===== src/rtl/length_sequencer.sv =====
// Issue/accumulate sequencer for a ribbon-length pipeline: registers accepted box
// dimensions onto the pipe interface and sums the returned per-box lengths.
module length_sequencer #(
  parameter int SIZE_WIDTH   = 8,
  parameter int LENGTH_WIDTH = 16,
  parameter int TOTAL_WIDTH  = 32,
  parameter int PIPE_LATENCY = 4
) (
  input  logic                    clk,
  input  logic                    rst_n,
  input  logic                    in_valid,
  output logic                    in_ready,
  input  logic [SIZE_WIDTH-1:0]   in_length,
  input  logic [SIZE_WIDTH-1:0]   in_width,
  input  logic [SIZE_WIDTH-1:0]   in_height,
  input  logic                    in_last,
  output logic                    pipe_size_valid,
  output logic [SIZE_WIDTH-1:0]   pipe_length,
  output logic [SIZE_WIDTH-1:0]   pipe_width,
  output logic [SIZE_WIDTH-1:0]   pipe_height,
  input  logic                    pipe_result_valid,
  input  logic [LENGTH_WIDTH-1:0] pipe_result,
  input  logic                    clear,
  output logic                    total_valid,
  output logic [TOTAL_WIDTH-1:0]  total,
  output logic [15:0]             box_count,
  output logic                    error
);

  localparam int CNT_WIDTH = $clog2(PIPE_LATENCY + 2);

  localparam logic [1:0] ST_RUN   = 2'd0;
  localparam logic [1:0] ST_DRAIN = 2'd1;
  localparam logic [1:0] ST_DONE  = 2'd2;

  logic [1:0]           state;
  logic [1:0]           state_next;
  logic                 ready_q;
  logic [CNT_WIDTH-1:0] inflight;
  logic                 accept;
  logic                 result_ok;
  logic                 result_bad;
  logic                 restart;

  // ready_q keeps in_ready low during reset and until the first edge after release.
  assign in_ready   = ready_q && (state == ST_RUN);
  assign accept     = in_valid && in_ready;
  assign result_ok  = pipe_result_valid && (inflight != '0) && (state != ST_DONE);
  assign result_bad = pipe_result_valid && !result_ok;
  assign restart    = clear && (state == ST_DONE);

  // NOTE: every variable assigned in always_comb gets a default first, so no latch is inferred.
  always_comb begin
    state_next = state;
    case (state)
      ST_RUN:   if (accept && in_last) state_next = ST_DRAIN;
      ST_DRAIN: if ((inflight == '0) && !pipe_size_valid && !pipe_result_valid)
                  state_next = ST_DONE;
      ST_DONE:  if (clear) state_next = ST_RUN;
      default:  state_next = ST_RUN;
    endcase
  end

  // NOTE: sequential state uses non-blocking assignments so every flop samples pre-edge values.
  always_ff @(posedge clk or negedge rst_n) begin
    if (!rst_n) begin
      state       <= ST_RUN;
      ready_q     <= 1'b0;
      total_valid <= 1'b0;
    end else begin
      state       <= state_next;
      ready_q     <= 1'b1;
      total_valid <= (state_next == ST_DONE);
    end
  end

  always_ff @(posedge clk or negedge rst_n) begin
    if (!rst_n) begin
      pipe_size_valid <= 1'b0;
      pipe_length     <= '0;
      pipe_width      <= '0;
      pipe_height     <= '0;
    end else begin
      pipe_size_valid <= accept;
      if (accept) begin
        pipe_length <= in_length;
        pipe_width  <= in_width;
        pipe_height <= in_height;
      end
    end
  end

  // Simultaneous issue and accepted result leave the count unchanged.
  always_ff @(posedge clk or negedge rst_n) begin
    if (!rst_n) begin
      inflight <= '0;
    end else begin
      case ({pipe_size_valid, result_ok})
        2'b10:   inflight <= inflight + CNT_WIDTH'(1);
        2'b01:   inflight <= inflight - CNT_WIDTH'(1);
        default: inflight <= inflight;
      endcase
    end
  end

  // Truncating the result before the add gives the same modulo-2^TOTAL_WIDTH sum.
  always_ff @(posedge clk or negedge rst_n) begin
    if (!rst_n) begin
      total     <= '0;
      box_count <= '0;
      error     <= 1'b0;
    end else begin
      if (restart) begin
        total     <= '0;
        box_count <= '0;
      end else if (result_ok) begin
        total     <= total + TOTAL_WIDTH'(pipe_result);
        box_count <= box_count + 16'd1;
      end
      if (result_bad) error <= 1'b1;
    end
  end

endmodule


===== config.mk =====
export PLATFORM = ihp-sg13g2
export DESIGN_NAME = length_sequencer
export DESIGN_NICKNAME = d
export VERILOG_FILES = /design/src/rtl/length_sequencer.sv
export SDC_FILE = /design/constraint.sdc
export NUM_CORES = 1
export LEC_CHECK = 0
export ABC_AREA = 1
export BUFFER_PORTS_ARGS = -buffer_cell sg13g2_buf_4
export CORE_UTILIZATION = 25
export CTS_BUF_LIST = sg13g2_buf_2
export DETAILED_ROUTE_END_ITERATION = 10
export HOLD_SLACK_MARGIN = 0.06
export MAX_ROUTING_LAYER = Metal4
export SLEW_MARGIN = 30
export SYNTH_ARGS = -nofsm -noshare
export SYNTH_HDL_FRONTEND = slang
export SYNTH_SLANG_ARGS = --single-unit

===== constraint.sdc =====
create_clock -name clk -period 3.5 [get_ports clk]
set_input_delay 0.525 -clock clk [delete_from_list [all_inputs] [get_ports clk]]
set_output_delay 0.525 -clock clk [all_outputs]
set_load 0.1 [all_outputs]

==> results.json, run 1 <==
{
  "hold_class": "reg -> reg",
  "die_area_mm2": 0.0430,
  "cts_tree": "built",
  "cts.sinks": 80,
  "relSlewSlack_pct": 79.8,
  "status": "complete, but fails checks",
  "dp_hpwl_um": 13000,
  "final_common_cell": "buf_4",
  "max_stage_delay_ns": 0.24,
  "critPathCaptureType": "register",
  "vias": 3454,
  "yosysWarnings": 1,
  "syn_nets": 518,
  "pre_cts_ws_ns": 0.948,
  "via_per_inst": 5.53,
  "holdBufCountCts": 0,
  "crit_arrival_ns": 2.43,
  "area_delta_synth_final_pct": 26.9,
  "power.leakage_uw": 1.29,
  "drcViolationCount": 0,
  "worstMarginPinSlew_ns": 0.506,
  "ctsLongestPathBuffers": 2,
  "final_cell_mix": "buf_4 (121), dfrbpq_1 (80), inv_1 (62), nand2_1 (62), nor2_1 (43)",
  "cts-htree-levels": 4,
  "avgSynthCellArea_um2": 15.8,
  "gp_congestion": 0.684,
  "worstPathBufferInverterCount": 1,
  "start_kind": "input pin",
  "cts_resized": 0,
  "finalHoldViolCount": 0,
  "drv_fanout": 1,
  "layout-drive-gt1-share_pct": 26.6,
  "setup_ws_ns": 1.27,
  "finalNetCount": 673,
  "wirelength_um": 15900,
  "max_cap_viol_count": 0,
  "cts_buffers": 17,
  "start_util_pct": 25.4,
  "io_pins": 122,
  "ant_nets": 0,
  "ys_seq_area_share_pct": 52.7,
  "finalCritPeriodShare_pct": 63.6,
  "critPathKind": "in -> reg",
  "cp_top_family": "simple AND/OR/NAND/NOR gates",
  "synth_top_flop_cell": "dfrbpq_1",
  "synth_cells": 472,
  "synth_area_mm2": 0.00744,
  "wire_per_inst_um": 25.4,
  "drt-initial-drc-count": 85,
  "die_h_um": 207,
  "fp-row-count": 45,
  "ys_seq_elements": 80,
  "tns_ns": 0,
  "max_freq_mhz": 449,
  "cpMostUsedCell": "nand2_2",
  "io_buffers": 121,
  "cp_max_fo": 5,
  "violations": "fanout limit",
  "period_minus_slack_ns": 2.23,
  "vdd_ir_drop_max_mv": 4.17,
  "antenna_found_initial": 0,
  "grt_use_total_pct": 7.02,
  "gr-total-overflow": 0,
  "clockRootBuffer": "buf_2",
  "ys_types": 31,
  "required_ns": 3.70,
  "die_x_um": 207,
  "maxSlewViolCount": 0,
  "cts_setup_buffers": 0,
  "clkTransAtPathRegs_ns": 0.06,
  "drt-pass1-iter-count": 4,
  "finClkSkew_ns": 0.0131,
  "critPathSlowestCell": "nand3_1",
  "worstPathCellList": "buf_4 > nand2_2 > o21ai_1 > nand2_2 > nand2_2 > nand2_2 > nand2_2 > nand3_1 > nand2_2 > nand3_1 > nand2_2 > nand2_2 > nand2_2 > nand3_1 > nand2_2 > nand2_2 > nand2_2 > nand3_1 > nor2_2 > nand2_2 > nor2_2 > nor3_2",
  "grt_max_degree": 17,
  "tap_cells": 0,
  "antenna_cells": 0,
  "clock_latency_ns": 0.32,
  "setup_violations": 0,
  "grt_pass1_vias": 3771,
  "pwr_density_cell_mw_per_mm2": 481,
  "rsz0062_at_grt": "false",
  "grt_pass1_wl_um": 24400,
  "coreArea_mm2": 0.0292
}
==> through the flow <==
stage                     power (uW)  hold slack (ns)  instance area, um2  util [%]  cells
final                           4540            0.294                9440      32.3    625
after global routing            4770            0.292                9440      32.3    625
after CTS                       4590            0.296                9440      32.3    625
after global placement          4290            0.274                9280      31.8    608
after detailed placement        4300            0.280                9280      31.8    608
after floorplan                 3640            0.261                7440         -    472
==> layer usage <==
| metal | up-vias | GRT usage, % | wire [um] | part of all wire, % |
|---|---|---|---|---|
| Metal1 | 1909 | - | - | - |
| Metal2 | 1528 | 11.0 | 7670 | 48 |
| Metal5 | - | - | 0 | 0 |
| Metal4 | 0 | 0 | 60 | 0.38 |
| Metal3 | 17 | 9.39 | 8170 | 51 |
==> cells by family after synthesis <==
kind of cell           Yosys count  synth area share (%)
AO/OA/AOI/OAI                   69                  8.95
XOR/XNOR                         6                  1.17
buffers and inverters           75                  6.03
flip-flops                      80                  52.7
multiplexers                    24                  5.86
other                            1                0.0976
AND/OR/NAND/NOR                217                  25.2
==> final timing paths <==
| kind | start | to | slack (ns) | cells after the start |
|---|---|---|---|---|
| hold reg to reg | inflight[2] | inflight[2] | 0.29 | 1 |
| setup / recovery | pipe_result[0] | total[27] | 1.27 | 22 |
| min in group asynchronous | rst_n | box_count[8] | 0.39 | 1 |
| setup reg to reg | total[0] | total[27] | 1.29 | 21 |
| max in group asynchronous | rst_n | total[2] | 2.34 | 4 |
| hold / removal | inflight[2] | inflight[2] | 0.29 | 1 |
==> state kept, by name (all words and copies together) (netlist names) <==
| signal | flops |
|---|---|
| total | 32 |
| box_count | 16 |
| pipe_height | 8 |
| pipe_length | 8 |
| pipe_width | 8 |
| inflight | 3 |
| state | 2 |
| error | 1 |
| pipe_size_valid | 1 |
| ready_q | 1 |
==> worst reg2reg max path: stages (launching register included) <==
cell	delay (ns)
dfrbpq_1	0.23
nand2_2	0.07
o21ai_1	0.14
nand2_2	0.09
nand2_2	0.05
nand2_2	0.07
nand2_2	0.05
nand3_1	0.13
nand2_2	0.06
nand3_1	0.09
nand2_2	0.05
nand2_2	0.07
nand2_2	0.05
nand3_1	0.12
nand2_2	0.07
nand2_2	0.06
nand2_2	0.05
nand3_1	0.24
nor2_2	0.19
nand2_2	0.10
nor2_2	0.07
nor3_2	0.04
==> final cells by class <==
class | instances | area [um2]
timing repair buffer | 148 | 1950
tie | 1 | 7.26
clock buffer | 17 | 154
multi-input combinational | 316 | 3060
inverter | 63 | 345
sequential | 80 | 3920
fill | 1949 | 19800
==> power breakdown <==
part / total (uW) / switching [uW] / internal [uW]
clock: 293 / 197 / 94.7
sequential: 1910 / 185 / 1730
combinational: 2340 / 1670 / 666
==> Yosys cell counts, types with 2 or more instances <==
library cell	n	share of area, %
dfrbpq_1	80	53
inv_1	62	4.5
nand2_1	62	6.1
nor2_1	43	4.2
o21ai_1	34	4.1
nor3_1	28	3.4
nand3_1	26	3.2
a21oi_1	25	3.1
mux2_1	24	5.9
nand2_2	16	2.3
buf_1	9	0.88
nor2b_1	9	1.1
nand2b_1	8	0.98
nor2_2	6	0.88
and2_1	5	0.61
a21o_1	4	0.68
a221oi_1	4	0.78
xor2_1	4	0.78
and3_1	3	0.51
nand3b_1	3	0.51
a22oi_1	2	0.29
buf_4	2	0.39
nand4_1	2	0.29
nor2b_2	2	0.34
nor3_2	2	0.44
xnor2_1	2	0.39
(Power assumes the default switching activity.)
==> run 2: changes to the inputs <==
==> constraint.sdc (replaced) <==
create_clock -name clk -period 2.3 [get_ports clk]
set_input_delay 0.345 -clock clk [delete_from_list [all_inputs] [get_ports clk]]
set_output_delay 0.345 -clock clk [all_outputs]
set_load 0.1 [all_outputs]
==> run 2 against run 1 <==
Compared with the run above: the run still ends with fanout limit unresolved; highest routed layer unchanged; largest cell class unchanged; sequential power up 52%; clock skew down 0.0011 ns; routed wire length up 2.8%; largest power group unchanged.
==> results.json, run 2 (synthesis gave the netlist of run 1 again) <==
{
  "n_fill_cell": 1927,
  "worstReg2RegStart": "total[0]",
  "clockRootBuffer": "buf_2",
  "grt_max_degree": 17,
  "max_cap_viol_count": 0,
  "hold_end": "state[1]",
  "required_ns": 2.51,
  "layout-drive-gt1-share_pct": 26.1,
  "min_from": "clear",
  "grt_use_total_pct": 7.06,
  "ctsLongestPathBuffers": 2,
  "wire_per_inst_um": 24.8,
  "fp-row-count": 45,
  "start_kind": "register",
  "stdcell_area_mm2": 0.00971,
  "rsz0062_at_grt": "true",
  "dp_hpwl_um": 13100,
  "utilization_pct": 33.2,
  "start_util_pct": 25.4,
  "area_delta_synth_final_pct": 30.6,
  "drcViolationCount": 0,
  "drt-pass1-iter-count": 4,
  "reg2reg_slack_ns": 0.04,
  "cts-htree-levels": 4,
  "cts.sinks": 80,
  "critPathCaptureType": "register",
  "max_freq_mhz": 443,
  "violations": "fanout limit",
  "vias": 3605,
  "hold_depth": 2,
  "hold_slack_ns": 0.176,
  "tns_ns": 0,
  "finalNetCount": 708,
  "gp_congestion": 0.687,
  "via_per_inst": 5.46,
  "worstMarginPinSlew_ns": 0.234,
  "finalHoldViolCount": 0,
  "largestRegisters": "total x32, box_count x16",
  "r2r-end": "total[2]",
  "vdd_ir_drop_max_mv": 6.69,
  "antenna_cells": 0,
  "coreArea_mm2": 0.0292,
  "largest_reg_flops": 32,
  "pwr_density_cell_mw_per_mm2": 723,
  "finalCritPeriodShare_pct": 98.1,
  "setup_violations": 0,
  "drt-initial-drc-count": 86,
  "relSlewSlack_pct": 90.7,
  "cts_buffers": 17,
  "placed_cell_area_mm2": 0.00932,
  "dp.cells": 612,
  "drv_fanout": 1,
  "wirelength_um": 16300,
  "antenna_found_initial": 0,
  "critPathKind": "reg -> reg",
  "finClkSkew_ns": 0.0119,
  "regMostFlops": "total",
  "crit_arrival_ns": 2.46,
  "maxSlewViolCount": 0,
  "clock_latency_ns": 0.33,
  "power.leakage_uw": 1.27,
  "io_pins": 122,
  "period_minus_slack_ns": 2.26,
  "grt_pass1_vias": 3816,
  "wl_metal2_um": 7980,
  "die_area_mm2": 0.0430,
  "hold_class": "in -> reg",
  "die_h_um": 207,
  "metal4_length_um": 146,
  "grt_pass1_wl_um": 24700,
  "wl_metal3_um": 8210,
  "ant_nets": 0,
  "status": "complete, but fails checks",
  "tap_cells": 0,
  "final_common_cell": "buf_4",
  "gr-total-overflow": 0,
  "die_x_um": 207,
  "cp_max_fo": 3,
  "io_buffers": 121,
  "reg2regPathDepth": 27,
  "cts_tree": "built",
  "clkTransAtPathRegs_ns": 0.07,
  "final_cell_mix": "buf_4 (123), dfrbpq_1 (78), inv_1 (62), nand2_1 (62), buf_1 (58)",
  "final_cells": 660
}
==> run 2: cell count changes in the layout (fill, tap and decap cells not counted) <==
cell	before	now
dfrbpq_1	80	78
buf_2	17	19
dfrbpq_2	0	2
buf_4	121	123
buf_1	27	58
==> run 2: report_power, final <==
part | switching (uW) | internal (uW)
sequential | 281 | 2630
clock | 303 | 144
combinational | 2580 | 1080
==> run 2: routing by layer <==
metal   track usage (%)  up-vias  share of wire [%]
Metal5                -        -                  0
Metal4                0        0               0.89
Metal3             9.42       37                 50
Metal2             11.1     1591                 49
Metal1                -     1977                  -
==> run 2: repair_timing <==
action,in CTS,in global routing
setup buffers,0,31
hold buffers,0,0
endpoints found under the setup margin,0,6
resized for setup,0,4
==> run 2: area by class of cell <==
cell class	instances	area, um2	area share [%]
flip-flops and latches	80	3920	40.4
multi-input cells	316	3060	31.5
repair buffers	183	2220	22.9
inverters	63	345	3.55
clock buffers	17	154	1.59
tie cells	1	7.26	0.0747
==> run 2: worst max-delay path by stage <==
stage              startpoint        end  slack (ns)  cells after the start
2_1_floorplan        total[0]  total[31]        0.13                     22
4_1_cts              total[0]  total[31]        0.17                     22
6_report             total[0]   total[2]        0.04                     27
3_3_place_gp   pipe_result[0]  total[31]        0.06                     23
5_1_grt              total[0]   total[2]        -0.1                     27
3_5_place_dp   pipe_result[0]  total[31]       0.009                     23
==> run 2: critical path, stage by stage (launching register included) <==
cell and delay, ns:
dfrbpq_2 0.22, nand2_2 0.05, o21ai_1 0.15, buf_1 0.11, buf_1 0.08, buf_1 0.07, buf_1 0.07, buf_1 0.07
buf_1 0.06, buf_1 0.07, buf_1 0.07, buf_1 0.07, buf_1 0.06, buf_1 0.07, buf_1 0.07, buf_1 0.08
buf_1 0.07, buf_1 0.06, buf_1 0.07, buf_1 0.08, buf_1 0.07, buf_1 0.07, buf_1 0.06, buf_1 0.06
buf_1 0.06, buf_1 0.06, nor2_1 0.03, o21ai_1 0.09
==> run 2: through the flow <==
| stage | setup slack, ns | power (uW) |
|---|---|---|
| final | 0.0432 | 7020 |
| after global routing | -0.0999 | 7390 |
| after CTS | 0.173 | 6990 |
| after detailed placement | 0.00904 | 6550 |
| after global placement | 0.0641 | 6530 |
| after floorplan | 0.130 | 5530 |
==> run 3: changes to the inputs <==
--- a/config.mk
+++ b/config.mk
@@ -7,6 +7,7 @@
 export LEC_CHECK = 0
 export ABC_AREA = 1
 export BUFFER_PORTS_ARGS = -buffer_cell sg13g2_buf_4
+export CORE_MARGIN = 20
 export CORE_UTILIZATION = 25
 export CTS_BUF_LIST = sg13g2_buf_2
 export DETAILED_ROUTE_END_ITERATION = 10
==> run 3 against run 2 <==
Compared with the run above: the flow still finishes with violations (fanout limit); clock power is essentially flat; hold slack lost 0.0044 ns; routed wire length grew 2.5%; highest routed layer unchanged; largest cell class unchanged; sequential power is essentially flat; critical endpoint is now total[31]; cell count shrank 4.5%; non-clock buffer count shrank 30; maximum frequency grew 7.0%; die area grew 4.9%.
==> results.json, run 3 (synthesis gave the netlist of run 1 again) <==
{
  "status": "complete, but fails checks",
  "violations": "fanout limit",
  "clock_latency_ns": 0.35,
  "cts_tree": "built",
  "die_x_um": 212,
  "antenna_cells": 0,
  "seqPwrFrac_pct": 41.9,
  "critPathCaptureType": "register",
  "wl_metal3_um": 8520,
  "via_per_inst": 5.56,
  "vias": 3505,
  "drt-initial-drc-count": 97,
  "area_delta_synth_final_pct": 27.6,
  "cts-htree-levels": 4,
  "crit_arrival_ns": 2.33,
  "critPathKind": "reg -> reg",
  "gr-total-overflow": 0,
  "cp_max_fo": 4,
  "largestRegisters": "total x32, box_count x16",
  "worstReg2RegStart": "total[1]",
  "coreArea_mm2": 0.0286,
  "largest_reg_flops": 32,
  "r2r-end": "total[31]",
  "final_common_cell": "buf_4",
  "reg2reg_slack_ns": 0.19,
  "drcViolationCount": 0,
  "min_from": "in_height[5]",
  "required_ns": 2.52,
  "ant_nets": 0,
  "start_util_pct": 26.0,
  "pre_cts_ws_ns": -0.00472,
  "io_pins": 122,
  "finalCritPeriodShare_pct": 91.7,
  "final_cell_mix": "buf_4 (121), dfrbpq_1 (78), inv_1 (62), nand2_1 (62), nor2_1 (43)",
  "relSlewSlack_pct": 88.1,
  "combPwrFrac_pct": 51.6,
  "layout-drive-gt1-share_pct": 27.5,
  "clkTransAtPathRegs_ns": 0.08,
  "wl_metal2_um": 8200,
  "grt_pass1_vias": 3858,
  "antenna_found_initial": 0,
  "hold_depth": 2,
  "holdBufCountCts": 0,
  "dp_hpwl_um": 13500,
  "max_freq_mhz": 474,
  "finalPower_uw": 6950,
  "pwr_density_cell_mw_per_mm2": 733,
  "hold_end": "pipe_height[5]",
  "io_buffers": 121,
  "maxSlewViolCount": 0,
  "cts_buffers": 17,
  "finClkSkew_ns": 0.0208,
  "multi_input_area_mm2": 0.00306,
  "hold_class": "in -> reg",
  "wire_per_inst_um": 26.6,
  "finalHoldViolCount": 0,
  "ctsLongestPathBuffers": 2,
  "power.leakage_uw": 1.24,
  "fp-row-count": 44,
  "finalNetCount": 678,
  "p_int_uw": 3800,
  "p_sw_uw": 3150,
  "clockPowerShare_pct": 6.4,
  "die_h_um": 212,
  "grt_pass1_wl_um": 25500,
  "max_cap_viol_count": 0,
  "setup_ws_ns": 0.191,
  "start_kind": "register",
  "cts.sinks": 80,
  "wirelength_um": 16700,
  "worstMarginPinSlew_ns": 0.299,
  "regArea_mm2": 0.00392,
  "reg2regPathDepth": 22,
  "gp_congestion": 0.689,
  "n_fill_cell": 1930,
  "power.share.switching_pct": 45.3,
  "drt-pass1-iter-count": 4,
  "tap_cells": 0,
  "period_minus_slack_ns": 2.11,
  "clockRootBuffer": "buf_2",
  "vdd_ir_drop_max_mv": 4.67,
  "metal4_length_um": 28,
  "grt_use_total_pct": 7.08,
  "regMostFlops": "total",
  "drv_fanout": 1,
  "setup_violations": 0,
  "die_area_mm2": 0.0451,
  "grt_max_degree": 17
}
run 3: cell types whose count changed in the layout (fill, tap and decap cells not counted):
cell,delta
buf_4,-2
buf_1,-31
buf_2,+3
run 3: cell type report:
type	instances	area share [%]
Clock buffer	17	1.63
Inverter	63	3.63
Multi-Input combinational cell	316	32.3
Sequential cell	80	41.3
Tie cell	1	0.0765
Timing Repair Buffer	153	21.1
run 3: worst max path at each step:
stage | from | to | cells past startpoint
CTS | total[1] | total[29] | 21
global route | total[1] | total[31] | 22
global placement | pipe_result[0] | total[29] | 22
floorplan | total[0] | total[31] | 22
detailed placement | pipe_result[0] | total[29] | 22
finish | total[1] | total[31] | 22
run 3: power groups by stage:
stage          registers [uW]  logic [uW]  clock network, uW
5_1_grt                  2970        3800                533
6_report                 2910        3590                448
3_3_place_gp             2960        3580                  0
4_1_cts                  2920        3610                480
3_5_place_dp             2950        3620                  0
2_1_floorplan            4640         899                  0
run 3: repair_timing:
item | CTS | global route
endpoints found under the setup margin | 0 | 8
setup buffers | 0 | 4
gates resized for setup | 0 | 2
run 3: per-layer routing:
metal   global-route usage (%)  vias to the layer above  share of wire [%]
Metal1                       -                     1915                  -
Metal2                    11.1                     1576                 49
Metal3                    9.49                       14                 51
Metal4                       0                        0               0.17
Metal5                       -                        -                  0
run 3: through the flow:
step | TNS, ns | hold WS, ns | cells | instance area (um2) | utilization (%)
after floorplan | 0 | 0.261 | 472 | 7440 | -
after global placement | 0 | 0.277 | 609 | 9300 | 32.5
after detailed placement | -0.00472 | 0.283 | 609 | 9300 | 32.5
after CTS | 0 | 0.133 | 626 | 9450 | 33.1
after global routing | -0.136 | 0.0752 | 630 | 9490 | 33.2
final | 0 | 0.171 | 630 | 9490 | 33.2
run 3: worst max-delay path: stages (launching register included):
cell and delay [ns]:
dfrbpq_2 0.23, nor2_2 0.04, o21ai_1 0.14, nand2_2 0.10
nand2_2 0.05, nand2_2 0.07, nand2_2 0.05, nand3_1 0.13
nand2_2 0.06, nand3_1 0.11, nand2_2 0.06, nand2_2 0.08
nand2_2 0.05, nand3_1 0.11, nand2_2 0.07, nand2_2 0.06
nand2_2 0.06, nand3_1 0.10, buf_2 0.12, nor3_2 0.11
nand2_2 0.07, nand2b_2 0.03, nor2b_2 0.09
